`src/rtl/fp_mc_pkg.sv`:
```
// fp_mc_pkg: shared definitions for the FPU multi-cycle sequencer.
//   - op encodings (sqrt / div)
//   - sequencer state encoding
//   - RISC-V fflags bit positions within {NV,DZ,OF,UF,NX}
//   - canonical quiet NaN constants for 32- and 64-bit operands
package fp_mc_pkg;

    localparam logic OP_SQRT = 1'b0;
    localparam logic OP_DIV  = 1'b1;

    typedef enum logic [2:0] {
        IDLE  = 3'd0,
        ISSUE = 3'd1,
        WAIT  = 3'd2,
        RESP  = 3'd3,
        DRAIN = 3'd4
    } fp_mc_state_e;

    localparam int FF_NV = 4;
    localparam int FF_DZ = 3;
    localparam int FF_OF = 2;
    localparam int FF_UF = 1;
    localparam int FF_NX = 0;

    localparam logic [31:0] CANON_NAN_32 = 32'h7FC0_0000;
    localparam logic [63:0] CANON_NAN_64 = 64'h7FF8_0000_0000_0000;

    // Canonical NaN for the given operand width, right-aligned in 64 bits.
    function automatic logic [63:0] canon_nan(input int flen);
        if (flen == 64) begin
            return CANON_NAN_64;
        end
        return {32'h0, CANON_NAN_32};
    endfunction

endpackage

```
`src/rtl/fp_mc_sequencer_watchdog.sv`:
```
// fp_mc_watchdog: cycle counter with limit compare for the sequencer's
// WAIT/DRAIN states. Only instantiated when FP_MC_TIMEOUT_EN is defined.
// Ports:
//   clk, reset   - clock, asynchronous active-high reset
//   clear        - zero the counter (asserted whenever not counting, and on
//                  the WAIT->DRAIN transition so DRAIN starts a fresh budget)
//   tick         - count this cycle (sequencer is in WAIT or DRAIN)
//   expired      - LIMIT cycles have elapsed in the current counting window
module fp_mc_watchdog #(
    parameter int LIMIT = 64
) (
    input  logic clk,
    input  logic reset,
    input  logic clear,
    input  logic tick,
    output logic expired
);
    localparam int CW = $clog2(LIMIT + 1);

    logic [CW-1:0] cnt_q, cnt_d;

    // The LIMIT-th counting cycle is the one that fires, so an op that never
    // completes leaves WAIT after exactly LIMIT cycles there.
    assign expired = tick && !clear && (cnt_q == CW'(LIMIT - 1));

    always_comb begin
        cnt_d = cnt_q;
        if (clear) begin
            cnt_d = '0;
        end else if (tick && !expired) begin
            cnt_d = cnt_q + 1'b1;
        end
    end

    always_ff @(posedge clk or posedge reset) begin
        if (reset) begin
            cnt_q <= '0;
        end else begin
            cnt_q <= cnt_d;
        end
    end

endmodule

```
`src/rtl/fp_mc_sequencer.sv`:
```
// fp_mc_sequencer: initiator side of the FPU multi-cycle start/done handshake.
// Accepts one FSQRT/FDIV request, pulses start to the selected unit, holds
// operands/rm on the shared unit bus until that unit's done, and returns the
// result + fflags on a valid/ready response port. One op in flight at a time.
//
// Handshakes: a transfer happens on a rising clk edge where valid and ready
// are both high. rsp_valid, once high, stays high with stable payload until
// the transfer (or a flush, which has priority and drops the response).
//
// Ports:
//   clk, reset                   - clock, asynchronous active-high reset
//   flush                        - kill pending/in-flight op
//   req_*                        - request port (op, rm, a, b, tag)
//   sqrt_start, div_start        - one-cycle start pulses
//   unit_rm, unit_a, unit_b      - latched operands, shared by both units
//   sqrt_done/result/nv/nx       - sqrt unit completion
//   div_done/result/flags        - div unit completion
//   rsp_*                        - response port (result, tag, fflags)
//   busy                         - sequencer not idle (for hazard/stall logic)
//   state_dbg                    - current FSM state
// Optional build macro: FP_MC_TIMEOUT_EN adds a WAIT/DRAIN watchdog that
// answers with canonical NaN / NV after TIMEOUT_CYCLES.
module fp_mc_sequencer
    import fp_mc_pkg::*;
#(
    parameter int FLEN           = 32,
    parameter int TAG_W          = 5,
    parameter int TIMEOUT_CYCLES = 64
) (
    input  logic             clk,
    input  logic             reset,
    input  logic             flush,
    input  logic             req_valid,
    output logic             req_ready,
    input  logic             req_op,
    input  logic [2:0]       req_rm,
    input  logic [FLEN-1:0]  req_a,
    input  logic [FLEN-1:0]  req_b,
    input  logic [TAG_W-1:0] req_tag,
    output logic             sqrt_start,
    output logic             div_start,
    output logic [2:0]       unit_rm,
    output logic [FLEN-1:0]  unit_a,
    output logic [FLEN-1:0]  unit_b,
    input  logic             sqrt_done,
    input  logic [FLEN-1:0]  sqrt_result,
    input  logic             sqrt_nv,
    input  logic             sqrt_nx,
    input  logic             div_done,
    input  logic [FLEN-1:0]  div_result,
    input  logic [4:0]       div_flags,
    output logic             rsp_valid,
    input  logic             rsp_ready,
    output logic [FLEN-1:0]  rsp_result,
    output logic [TAG_W-1:0] rsp_tag,
    output logic [4:0]       rsp_fflags,
    output logic             busy,
    output fp_mc_state_e     state_dbg
);
    fp_mc_state_e     state_q, state_d;
    logic             op_q, op_d;
    logic [2:0]       rm_q, rm_d;
    logic [FLEN-1:0]  a_q, a_d;
    logic [FLEN-1:0]  b_q, b_d;
    logic [TAG_W-1:0] tag_q, tag_d;
    logic [FLEN-1:0]  res_q, res_d;
    logic [TAG_W-1:0] rtag_q, rtag_d;
    logic [4:0]       ff_q, ff_d;

    logic             done_sel;
    logic [4:0]       sqrt_ff;

    // Only the unit that was started may complete the op.
    assign done_sel = (op_q == OP_DIV) ? div_done : sqrt_done;

    always_comb begin
        sqrt_ff        = '0;
        sqrt_ff[FF_NV] = sqrt_nv;
        sqrt_ff[FF_NX] = sqrt_nx;
    end

`ifdef FP_MC_TIMEOUT_EN
    localparam logic [63:0] CANON_NAN_FULL = canon_nan(FLEN);

    logic wd_clear, wd_tick, wd_expired;

    assign wd_tick  = (state_q == WAIT) || (state_q == DRAIN);
    assign wd_clear = !wd_tick || ((state_q == WAIT) && flush);

    fp_mc_watchdog #(.LIMIT(TIMEOUT_CYCLES)) u_watchdog (
        .clk     (clk),
        .reset   (reset),
        .clear   (wd_clear),
        .tick    (wd_tick),
        .expired (wd_expired)
    );
`endif

    always_comb begin
        state_d    = state_q;
        op_d       = op_q;
        rm_d       = rm_q;
        a_d        = a_q;
        b_d        = b_q;
        tag_d      = tag_q;
        res_d      = res_q;
        rtag_d     = rtag_q;
        ff_d       = ff_q;
        sqrt_start = 1'b0;
        div_start  = 1'b0;
        case (state_q)
            IDLE: begin
                if (req_valid && !flush) begin
                    op_d    = req_op;
                    rm_d    = req_rm;
                    a_d     = req_a;
                    b_d     = req_b;
                    tag_d   = req_tag;
                    state_d = ISSUE;
                end
            end
            ISSUE: begin
                // Start is combinational so a same-cycle flush can suppress it.
                if (flush) begin
                    state_d = IDLE;
                end else begin
                    sqrt_start = (op_q == OP_SQRT);
                    div_start  = (op_q == OP_DIV);
                    state_d    = WAIT;
                end
            end
            WAIT: begin
                if (flush) begin
                    // A unit that completes in the flush cycle has nothing
                    // left to drain.
                    state_d = done_sel ? IDLE : DRAIN;
                end else if (done_sel) begin
                    res_d   = (op_q == OP_DIV) ? div_result : sqrt_result;
                    ff_d    = (op_q == OP_DIV) ? div_flags : sqrt_ff;
                    rtag_d  = tag_q;
                    state_d = RESP;
                end
`ifdef FP_MC_TIMEOUT_EN
                else if (wd_expired) begin
                    res_d        = CANON_NAN_FULL[FLEN-1:0];
                    ff_d         = '0;
                    ff_d[FF_NV]  = 1'b1;
                    rtag_d       = tag_q;
                    state_d      = RESP;
                end
`endif
            end
            DRAIN: begin
                if (done_sel) begin
                    state_d = IDLE;
                end
`ifdef FP_MC_TIMEOUT_EN
                else if (wd_expired) begin
                    state_d = IDLE;
                end
`endif
            end
            RESP: begin
                if (flush || rsp_ready) begin
                    state_d = IDLE;
                end
            end
            default: state_d = IDLE;
        endcase
    end

    always_ff @(posedge clk or posedge reset) begin
        if (reset) begin
            state_q <= IDLE;
            op_q    <= OP_SQRT;
            rm_q    <= '0;
            a_q     <= '0;
            b_q     <= '0;
            tag_q   <= '0;
            res_q   <= '0;
            rtag_q  <= '0;
            ff_q    <= '0;
        end else begin
            state_q <= state_d;
            op_q    <= op_d;
            rm_q    <= rm_d;
            a_q     <= a_d;
            b_q     <= b_d;
            tag_q   <= tag_d;
            res_q   <= res_d;
            rtag_q  <= rtag_d;
            ff_q    <= ff_d;
        end
    end

    assign req_ready  = (state_q == IDLE) && !flush;
    assign unit_rm    = rm_q;
    assign unit_a     = a_q;
    assign unit_b     = b_q;
    assign rsp_valid  = (state_q == RESP);
    assign rsp_result = res_q;
    assign rsp_tag    = rtag_q;
    assign rsp_fflags = ff_q;
    assign busy       = (state_q != IDLE);
    assign state_dbg  = state_q;

endmodule

```
`config.mk`:
```
export PLATFORM = asap7
export DESIGN_NAME = fp_mc_sequencer
export DESIGN_NICKNAME = d
export VERILOG_FILES = /design/src/rtl/fp_mc_pkg.sv /design/src/rtl/fp_mc_sequencer_watchdog.sv /design/src/rtl/fp_mc_sequencer.sv
export SDC_FILE = /design/constraint.sdc
export NUM_CORES = 1
export LEC_CHECK = 0
export BUFFER_PORTS_ARGS = -buffer_cell BUFx2_ASAP7_75t_R
export CAP_MARGIN = 10
export CORE_MARGIN = 1
export CORE_UTILIZATION = 54
export CORNER = TC
export DETAILED_ROUTE_END_ITERATION = 7
export PLACE_DENSITY = 0.88
export SLEW_MARGIN = 0
export SYNTH_ARGS = -nofsm -noshare
export SYNTH_HDL_FRONTEND = slang
export SYNTH_SLANG_ARGS = --single-unit
```
`constraint.sdc`:
```
# times in ps, capacitances in fF
create_clock -name clk -period 780 [get_ports clk]
set_input_delay 234 -clock clk [delete_from_list [all_inputs] [get_ports clk]]
set_output_delay 234 -clock clk [all_outputs]
set_load 2 [all_outputs]
```
==> Word level (Yosys, flattened, before mapping) <==
Cells that the tools add are included.
{ "totals": {"ff_bits": 118, "out_inout_bits": 117} }
{ "classes": {"eq_ne": 8, "bitwise": 2, "n_reduce_logical": 9, "mux": 15} }
{ "op_table": {"columns": ["operator", "n"], "rows": [
  ["two-way mux 32 bit", 1],
  ["two-way mux 3 bit", 6],
  ["one-hot mux 3 bit (5 select lines)", 1],
  ["== test 3 x 2 -> 1 bit (second input constant)", 2],
  ["two-way mux 1 bit", 5],
  ["two-way mux 5 bit", 1],
  ["!= test 2 bit (second input constant)", 2],
  ["AND reduction 4 bit", 1],
  ["== test 3 x 1 -> 1 bit (second input constant)", 1],
  ["== test 3 bit (second input constant)", 1],
  ["logical NOT 3 bit", 1],
  ["!= test 3 bit (second input constant)", 1],
  ["AND reduction 3 bit", 1],
  ["nonzero test 3 bit", 1],
  ["logical AND 1 bit", 2],
  ["two-way mux 2 bit", 1],
  ["!= test 2 x 1 -> 1 bit (second input constant)", 1],
  ["inverter 1 bit", 2],
  ["AND reduction 2 bit", 1],
  ["logical NOT 1 bit", 1],
  ["logical OR 1 bit", 1]
]} }

==> Logic depth before layout (Yosys ltp) <==
Gate-level depths: netlist of the first run.
{ "depth": {"ltp_word": 4, "depth_mapped": 7, "mapped_depth_nobuf": 4} }

==> Least setup slack after synthesis of the first run <==
Ideal clock, no wire load.
{ "synth_timing": {"kind": "input -> output", "startpoint": "in flush", "endpoint": "out div_start", "path_stages": 3, "t_required_ps": 546.0, "setup_slack_ps": 229.5, "path_buffers": 1, "t_arrival_ps": 316.5, "cell_sequence": "BUFx3 INVx1 AND5x1"} }
{ "synth_via": {"elab_chain_len": 2} }
{ "synth_lines": {"columns": ["item", "line_no", "rtl"], "rows": [
  ["start, declared", "fp_mc_sequencer.sv:32", "input logic flush,"],
  ["two-way mux 1 bit", "fp_mc_sequencer.sv:124", "if (flush) begin"],
  ["two-way mux 1 bit", "fp_mc_sequencer.sv:111", "case (state_q)"],
  ["end, declared", "fp_mc_sequencer.sv:41", "output logic div_start,"]
]} }
No other way between the ends.

==> Worst setup path after layout of the first run <==
Same ends and word-level chain as after synthesis.

==> results of run 1 <==
[cell families after synthesis]
kind of cell	count (synthesis)	synth area share
and+or+nand+nor	132	0.139
DFF	118	0.522
xor gates and xnor gates	1	0.00187
buffers and inverters	158	0.118
other	1	0.000510
AOI/OAI and AO/OA	192	0.219
[registers in the layout, summed over array words and instances, names as in the netlist]
signal,flops
rsp_result,32
op_q,1
unit_b,32
state_dbg,3
unit_rm,3
rsp_fflags,5
unit_a,32
tag_q,5
rsp_tag,5
[report_power, final]
group          internal, mW  switching, mW
Clock                 0.112         0.0828
Sequential            0.315         0.0570
Combinational         0.255          0.230
Total                 0.681          0.369
[worst max path at each step]
stage | start | end | slack, ps | depth (start not counted)
after floorplan | flush | div_start | 230 | 3
after global placement | flush | div_start | 200 | 4
after detailed placement | flush | div_start | 199 | 4
after CTS | flush | div_start | 199 | 4
after global routing | flush | sqrt_start | 194 | 4
final | flush | div_start | 197 | 4
[layout by cell type (no fill, tap or decap), types with 3 or more instances in the layout]
| cell | instances |
|---|---|
| AND3x1 | 9 |
| INVx4 | 4 |
| INVx6 | 3 |
| INVx5 | 3 |
| AND2x2 | 36 |
| AOI21x1 | 5 |
| INVx3 | 3 |
| NAND2x1 | 74 |
| AO21x1 | 74 |
| BUFx3 | 4 |
| BUFx2 | 267 |
| INVx1 | 115 |
| AND4x1 | 3 |
| OA21x2 | 107 |
| TIEHIx1 | 118 |
| DFFASRHQNx1 | 118 |
| BUFx10 | 18 |
| NOR2x1 | 4 |
[cell type report]
type	count	area share
clock inverters	12	0.0101
clock buffers	20	0.0345
flip-flops and latches	118	0.393
multi-input cells	325	0.271
well taps	92	0.0236
inverters	117	0.0454
tie cells	118	0.0454
repair buffers	273	0.177
[routing by layer]
metal | global-route usage | wire [microns]
M7 | 0 | 0
M6 | 0 | 0
M5 | 0.0688 | 198
M4 | 0.0660 | 264
M3 | 0.209 | 894
M2 | 0.220 | 597
==> impl_results.md, run 1 <==
- Final antenna-violating net count: 0
- PwrDens: 9230 nW/um^2
- Clock Tree Buf Depth: 2
- Worst-path clk slew: 14 ps
- Die Height: 14.6 microns
- Core footprint: 156 sq um
- Relative slew slack: 0.164
- Pre-CTS setup slack: 199 ps
- Final setup skew: 4.13 ps
- Top cells by area in the synthesized netlist: DFFASRHQNx1 52%, OA21x2 13%, AO21x1 7.5%
- Worst EP arrival: 349 ps
- Layout area overhead: 32.7%
- Highest Clock Rate: 1720 MHz
- Crit Path Max Fanout: 8
- VDD IR max: 2400 uV
- R2r setup slk: 364 ps
- Hpwl dp: 1.48 mm
- Largest area contributor in the netlist: DFFASRHQNx1
- R2R Path Start: state_dbg[1]
- Crit path kind: in2out
- Post-CTS setup buffers: 0
- Synth cell count leaders: 118 x DFFASRHQNx1, 116 x INVx1, 107 x OA21x2
- CP dominant cell by count: BUFx2
- Share of cells above drive strength 1: 0.465
- GRT overflow: 0
- Iter 0 DRT Violations: 207
- Min Tclk post-route: 583 ps
- Worst endpoint required time: 546 ps
- RSZ-0062 raised after global routing: no
- Setup TNS: 0 ps
- Final Hold Vio Count: 0
- Critical path cell sequence: BUFx2 > INVx1 > AND5x1 > BUFx2
- Syn Inst Count: 602
- Vias in the first global route: 6407
- H-tree depth: 4
- Synth Area per Inst: 0.142 sq um
- DR DRC count: 0
- Clock Sink Count: 118
- Yosys warns: 1
- Final worst path period share: 0.747
- # setup viols final: 0
- Max-cap violations: 0
- GPL Wtd Cong: 0.569
- Sequential share of the synthesized area: 0.522
- Maximum number of pins on one net before global-route repair: 147
- Non-Filler Instances: 1075
- WHS: 58.7 ps
- Hold Crit Depth: 1
- Critical Path Sink Type: primary output
- Hold Startpoint: rsp_tag[2]
- CTS tree: built
- Post-cts resize count: 0
- Leakage: 79.5 nW
- Synth Register Bits: 118
- First-pass GRT wire length: 3.06 mm
- Share of flip-flops with an asynchronous set or reset: 1.00
- Synth cell types: 27
- CTS Hold Buffers Added: 0
- Global router's overall resource usage: 0.113
- CTS root buf: BUFx4
- Post-Syn Area: 85.7 sq um
- Post-DR wirelength/cell: 1.82 microns
- Final Max Tran Viols: 0
- Crit path max-delay family: buffers and inverters
- Die area: 213 sq um
- Hold EP: rsp_tag[2]
- CP max stage delay: 43 ps
- Utilization after layout: 0.731
- Multi-input gate area: 30.8 sq um
- N_diodes: 0
- Most frequent cell after synthesis: DFFASRHQNx1
- Pre-antenna DRT Iters: 2
- Worst path slowest cell: AND5x1
- Share of the synthesized area in the top cell type: 0.522
- Via density: 6.13
- Ys flop type: DFFASRHQNx1
- Area of all sequential standard cells: 44.7 sq um
- Critical R2R Capture: rsp_result[25]
- Design area: 114 sq um
- CTS buffer count: 17
- Drt total wl: 1.96 mm
- CP Launch Type: input pin
- NumNets Final: 1121
- Worst-Skew Late Latency: 81 ps
- Bufs and invs on worst path: 3
- Total number of vias: 6590
- Placed Cells incl. Taps: 1043
- # fillers: 850
- R2R depth: 6
- Status: complete, no violations
- Overall Power: 1.05 mW
- Cell area after placement: 109 sq um
- Port Buffers: 267
- Worst slew pin tran: 267 ps
- Initial Util: 0.551
- # IOs: 268
- HP Class: reg2reg
- Rows: 46
- Final worst slack: 197 ps
- Die Width: 14.6 microns
No activity file was read; power rests on OpenSTA's default activity.
==> run 2, diff against run 1 <==
--- a/config.mk
+++ b/config.mk
@@ -5,13 +5,14 @@
 export SDC_FILE = /design/constraint.sdc
 export NUM_CORES = 1
 export LEC_CHECK = 0
+export ABC_AREA = 1
 export BUFFER_PORTS_ARGS = -buffer_cell BUFx2_ASAP7_75t_R
 export CAP_MARGIN = 10
 export CORE_MARGIN = 1
-export CORE_UTILIZATION = 54
+export CORE_UTILIZATION = 51
 export CORNER = TC
 export DETAILED_ROUTE_END_ITERATION = 7
-export PLACE_DENSITY = 0.88
+export PLACE_DENSITY = 0.83
 export SLEW_MARGIN = 0
 export SYNTH_ARGS = -nofsm -noshare
 export SYNTH_HDL_FRONTEND = slang
==> constraint.sdc (replaced) <==
# times in ps, capacitances in fF
create_clock -name clk -period 590 [get_ports clk]
set_input_delay 177 -clock clk [delete_from_list [all_inputs] [get_ports clk]]
set_output_delay 177 -clock clk [all_outputs]
set_load 2 [all_outputs]
==> impl_results.md, run 2 <==
- CP Launch Type: input pin
- R2R depth: 5 (-1)
- VDD IR max: 3720 uV (+55%)
- Via density: 5.85 (-4.5%)
- Leakage: 86.0 nW (+8.3%)
- Syn Inst Count: 649 (+7.8%)
- Hpwl dp: 1.50 mm (+1.1%)
- Final Max Tran Viols: 0 (unchanged)
- Commonest non-fill, non-tap cells in the layout: 267 x BUFx2, 123 x NAND2x1, 118 x DFFASRHQNx1, 118 x TIEHIx1, 114 x INVx1
- Relative slew slack: 0.350 (+0.186)
- Total number of vias: 6661 (+1.1%)
- Most frequent cell after synthesis: NAND2x1
- R2r setup slk: 215 ps (-149 ps)
- HP Class: reg2reg
- # setup viols final: 0 (unchanged)
- Max-cap violations: 0 (unchanged)
- Min Tclk post-route: 484 ps
- Synth Area per Inst: 0.140 sq um (-1.5%)
- Share of cells above drive strength 1: 0.459 (-0.00625)
- Critical R2R Capture: unit_b[7]
- Worst endpoint required time: 413 ps (-133 ps)
- Synth cell types: 22 (-19%)
- Worst setup path end: div_start
- Placed Cells incl. Taps: 1106 (+6.0%)
- Critical Path Sink Type: primary output
- Post-CTS setup buffers: 0 (unchanged)
- Iter 0 DRT Violations: 180 (-13%)
- CTS root buf: BUFx4
- R2R Path Start: state_dbg[2]
- Crit Path Max Fanout: 5 (-3)
- Post-Syn Area: 91.1 sq um (+6.2%)
- Final antenna-violating net count: 0 (unchanged)
- GPL Wtd Cong: 0.579 (+1.7%)
- Synth cell count leaders: 123 x NAND2x1, 118 x DFFASRHQNx1, 116 x INVx1
- Clock Sink Count: 118 (unchanged)
- H-tree depth: 4 (unchanged)
- CTS Hold Buffers Added: 0 (unchanged)
- Global router's overall resource usage: 0.106 (-0.00733)
- Share of the synthesized area in the top cell type: 0.491 (-0.0306)
- Final setup skew: 4.33 ps (+0.205 ps)
- # IOs: 268 (unchanged)
- Top cells by area in the synthesized netlist: DFFASRHQNx1 49%, NAND2x1 12%, OA21x2 8.3%
- Non-Filler Instances: 1138 (+5.9%)
- GRT overflow: 0 (unchanged)
- Post-DR wirelength/cell: 1.74 microns (-4.3%)
- Core footprint: 176 sq um (+13%)
- CTS buffer count: 17 (unchanged)
- DR DRC count: 0 (unchanged)
- Sequential share of the synthesized area: 0.491 (-0.0306)
- First-pass GRT wire length: 3.15 mm (+2.7%)
- Ys flop type: DFFASRHQNx1
- NumNets Final: 1178 (+5.1%)
- Crit path kind: in2out
- Worst-path clk slew: 15 ps (about the same)
- Initial Util: 0.516 (-0.0348)
- Most common cell after layout, fill and taps aside: BUFx2
- RSZ-0062 raised after global routing: no
- Layout area overhead: 34.0%
- Status: complete, no violations
- Worst EP arrival: 307 ps (-42 ps)
- Final worst path period share: 0.820
- Synth Register Bits: 118 (unchanged)
- PwrDens: 11000 nW/um^2 (+19%)
- Maximum number of pins on one net before global-route repair: 65 (-56%)
- Die Height: 15.4 microns (+5.2%)
- Overall Power: 1.34 mW (+28%)
- Rows: 49 (+6.5%)
- Pre-antenna DRT Iters: 4 (+2)
- Final Hold Vio Count: 0 (unchanged)
- Die area: 236 sq um (+11%)
- Highest Clock Rate: 2070 MHz
- Share of flip-flops with an asynchronous set or reset: 1.00 (unchanged)
- Critical path launch point: flush
- N_diodes: 0 (unchanged)
- Clock Tree Buf Depth: 2 (unchanged)
- Worst-Skew Late Latency: 82 ps (about the same)
- Largest area contributor in the netlist: DFFASRHQNx1
- Setup TNS: 0 ps (unchanged)
- Yosys warns: 1 (unchanged)
- Post-cts resize count: 0 (unchanged)
- Die Width: 15.4 microns (+5.2%)
- Drt total wl: 1.98 mm (+1.3%)
- CTS tree: built
- Port Buffers: 267 (unchanged)
- Vias in the first global route: 6623 (+3.4%)
- Worst slew pin tran: 208 ps (-59.6 ps)
-- run 2: cell families after synthesis --
kind of cell | count (synthesis) | share of synthesized area
and+or+nand+nor | 260 | 0.282
DFF | 118 | 0.491
other | 1 | 0.000480
buffers and inverters | 156 | 0.0922
AOI/OAI and AO/OA | 114 | 0.134
-- run 2: worst max-delay path, stage by stage --
cell	delay (ps)
BUFx2	26
NOR2x1	19
AND3x1	37
AND2x2	26
BUFx2	21
-- run 2: power by group --
part	internal, mW	switching, mW	total, mW
registers	0.387	0.0693	0.456
logic	0.295	0.324	0.620
clock network	0.154	0.111	0.265
-- run 2: cell type report --
type | instances | area (sq um)
inverters | 120 | 5.39
fillers | 942 | 54.4
well taps | 98 | 2.86
tie cells | 118 | 5.16
multi-input cells | 374 | 37.9
clock buffers | 21 | 4.13
flip-flops and latches | 118 | 44.7
repair buffers | 278 | 20.6
clock inverters | 11 | 1.28
-- run 2: worst min-delay path by stage --
stage               start          to  cells past startpoint
3_5_place_dp     tag_q[3]    tag_q[3]                      2
6_report         tag_q[3]  rsp_tag[3]                      2
3_3_place_gp   unit_b[16]  unit_b[16]                      2
4_1_cts          tag_q[3]  rsp_tag[3]                      2
2_1_floorplan    tag_q[0]    tag_q[0]                      2
5_1_grt          tag_q[0]  rsp_tag[0]                      2
-- run 2: stage by stage --
stage / setup WS (ps) / util / instance area (sq um) / hold WS (ps)
2_1_floorplan: 96.8 / - / 96.2 / 68.5
3_3_place_gp: 107 / 0.661 / 117 / 70.2
3_5_place_dp: 107 / 0.661 / 117 / 70.1
4_1_cts: 107 / 0.692 / 122 / 69.7
5_1_grt: 101 / 0.692 / 122 / 71.4
6_report: 106 / 0.692 / 122 / 68.9
-- run 2: metal layers --
layer,GRT usage,routed length (microns),up-vias
M7,0,0,-
M6,0,0,0
M5,0.0416,112,0
M4,0.0748,352,136
M3,0.188,854,490
M2,0.224,661,3438
M1,-,-,2597
==> run 3, diff against run 2 <==
--- a/config.mk
+++ b/config.mk
@@ -5,11 +5,11 @@
 export SDC_FILE = /design/constraint.sdc
 export NUM_CORES = 1
 export LEC_CHECK = 0
-export ABC_AREA = 1
+export ABC_AREA = 0
 export BUFFER_PORTS_ARGS = -buffer_cell BUFx2_ASAP7_75t_R
 export CAP_MARGIN = 10
 export CORE_MARGIN = 1
-export CORE_UTILIZATION = 51
+export CORE_UTILIZATION = 50
 export CORNER = TC
 export DETAILED_ROUTE_END_ITERATION = 7
 export PLACE_DENSITY = 0.83
==> constraint.sdc (replaced) <==
# times in ps, capacitances in fF
create_clock -name clk -period 490 [get_ports clk]
set_input_delay 147 -clock clk [delete_from_list [all_inputs] [get_ports clk]]
set_output_delay 147 -clock clk [all_outputs]
set_load 2 [all_outputs]
==> impl_results.md, run 3 (synthesis gave the netlist of run 1 again) <==
- Status: complete, no violations
- Final Hold Vio Count: 0 (unchanged)
- Final worst path period share: 0.884
- Worst-path clk slew: 14 ps (about the same)
- Core footprint: 169 sq um (-4.0%)
- CTS Hold Buffers Added: 0 (unchanged)
- Post-CTS setup buffers: 0 (unchanged)
- Critical Path Sink Type: primary output
- Relative slew slack: 0.284 (-0.0663)
- Post-cts resize count: 0 (unchanged)
- CTS tree: built
- Internal power: 1.10 mW (+32%)
- VDD IR max: 4060 uV (+9.3%)
- Clock power share: 0.187 (-0.010)
- Leakage: 79.9 nW (-7.1%)
- Die Width: 15.1 microns (-1.8%)
- GRT overflow: 0 (unchanged)
- Worst slew pin tran: 229 ps (+21.2 ps)
- Worst EP arrival: 286 ps (-21 ps)
- Vias in the first global route: 6392 (-3.5%)
- M3 Track Usage GR: 0.206 (+0.0186)
- Post-DR wirelength/cell: 1.79 microns (+3.1%)
- Critical R2R Capture: rsp_result[29]
- H-tree depth: 4 (unchanged)
- CTS root buf: BUFx4
- Comb power frac: 0.459 (-0.003)
- PwrDens: 14700 nW/um^2 (+34%)
- Pre-antenna DRT Iters: 3 (-1)
- Worst path slowest cell: DFFASRHQNx1
- Worst setup path end: div_start
- Top Usage Layer GRT: M3
- Sequential share of power: 0.354 (+0.014)
- N_diodes: 0 (unchanged)
- Switching part of the total power: 0.340 (-0.0357)
- Max-cap violations: 0 (unchanged)
- Critical path cell sequence: INVx1 > AND5x1 > BUFx2
- # IOs: 268 (unchanged)
- Maximum number of pins on one net before global-route repair: 96 (+48%)
- Layout area overhead: 33.2%
- Hpwl dp: 1.47 mm (-2.2%)
- Critical path launch point: state_dbg[0]
- Via density: 6.05 (+3.4%)
- Port Buffers: 267 (unchanged)
- Drt total wl: 1.94 mm (-2.1%)
- Overall Power: 1.68 mW (+25%)
- Final Max Tran Viols: 0 (unchanged)
- Min Tclk post-route: 433 ps
- Switching power: 570 uW (+13%)
- R2R depth: 6 (+1)
- Commonest non-fill, non-tap cells in the layout: 272 x BUFx2, 118 x DFFASRHQNx1, 118 x TIEHIx1
- Rows: 48 (-2.0%)
- Share of cells above drive strength 1: 0.466 (+0.00734)
- NumNets Final: 1123 (-4.7%)
- R2R Path Start: op_q
- Die area: 228 sq um (-3.5%)
- Setup TNS: 0 ps (unchanged)
- Worst-Skew Late Latency: 80 ps (about the same)
- Clock Sink Count: 118 (unchanged)
- Die Height: 15.1 microns (-1.8%)
- WHS: 58.0 ps (-10.8 ps)
- Highest Clock Rate: 2310 MHz
- Global router's overall resource usage: 0.104 (-0.00194)
- Worst endpoint required time: 343 ps (-70 ps)
- CP Launch Type: register
- HP Class: reg2reg
- Most common cell after layout, fill and taps aside: BUFx2
- RSZ-0062 raised after global routing: no
- Final antenna-violating net count: 0 (unchanged)
- Final setup skew: 3.88 ps (-0.454 ps)
- Clock Tree Buf Depth: 2 (unchanged)
- M4 usage: 0.0452 (-0.0296)
- Total number of vias: 6540 (-1.8%)
- Hold Crit Depth: 1 (-1)
- Crit path kind: reg2out
- First-pass GRT wire length: 3.01 mm (-4.4%)
- DR DRC count: 0 (unchanged)
- Crit Path Max Fanout: 7 (+2)
- Initial Util: 0.506 (-0.00995)
- CP max stage delay: 89 ps (+51 ps)
- Grt M2 use: 0.194 (-0.0300)
- GPL Wtd Cong: 0.572 (-1.2%)
- # setup viols final: 0 (unchanged)
- CTS buffer count: 17 (unchanged)
- R2r setup slk: 110 ps (-105 ps)
- Iter 0 DRT Violations: 182 (+1.1%)
==> run 3: cell types whose count changed in the layout (fill, tap and decap cells not counted), moves of 5 or more <==
cell and delta:
AO21x1 +74, NAND2x1 -49, NAND2x2 -44, OR3x1 -42, OA21x2 +33, AOI21x1 -32, AND3x1 +8, BUFx2 +5
==> run 3: worst min path at each step <==
stage | end | startpoint
global route | rsp_tag[4] | rsp_tag[4]
detailed placement | rsp_tag[1] | rsp_tag[1]
global placement | rsp_tag[0] | rsp_tag[0]
CTS | rsp_tag[1] | rsp_tag[1]
floorplan | rsp_tag[0] | rsp_tag[0]
finish | rsp_tag[1] | rsp_tag[1]
==> run 3: through the flow <==
stage               cells  instance area, sq um  utilization  worst slack [ps]
global placement     1049                   109        0.644              80.6
finish               1081                   114        0.674              56.7
CTS                  1081                   114        0.674              52.8
detailed placement   1049                   109        0.644              80.0
global route         1081                   114        0.674              42.7
floorplan             719                  90.9            -              26.8
==> run 3: critical path, delay by kind of cell, from the launching register on <==
| kind | cells | cell delay, ps |
|---|---|---|
| and+or+nand+nor | 1 | 48 |
| DFF | 1 | 89 |
| buffers and inverters | 2 | 68 |
==> run 3: final cells by class <==
cell class	instances	area, sq um
inverters	117	5.16
tie cells	118	5.16
clock inverters	5	0.408
flip-flops and latches	118	44.7
repair buffers	275	20.4
well taps	96	2.80
multi-input cells	325	30.8
fillers	899	55.2
clock buffers	27	4.72
==> run 3: power groups by stage <==
stage                     registers [mW]  clock network [mW]  logic (mW)
after global routing               0.601               0.326       0.806
after CTS                          0.593               0.316       0.773
after detailed placement           0.598                   0       0.771
after global placement             0.596                   0       0.763
after floorplan                    0.579                   0       0.600
final                              0.593               0.313       0.769
==> run 3: layer usage <==
metal,routed length (microns),share of wire,up-vias
M7,0,0,-
M6,0,0,0
M5,201,0.10,0
M4,206,0.11,201
M3,939,0.48,496
M2,591,0.30,3343
M1,-,-,2500
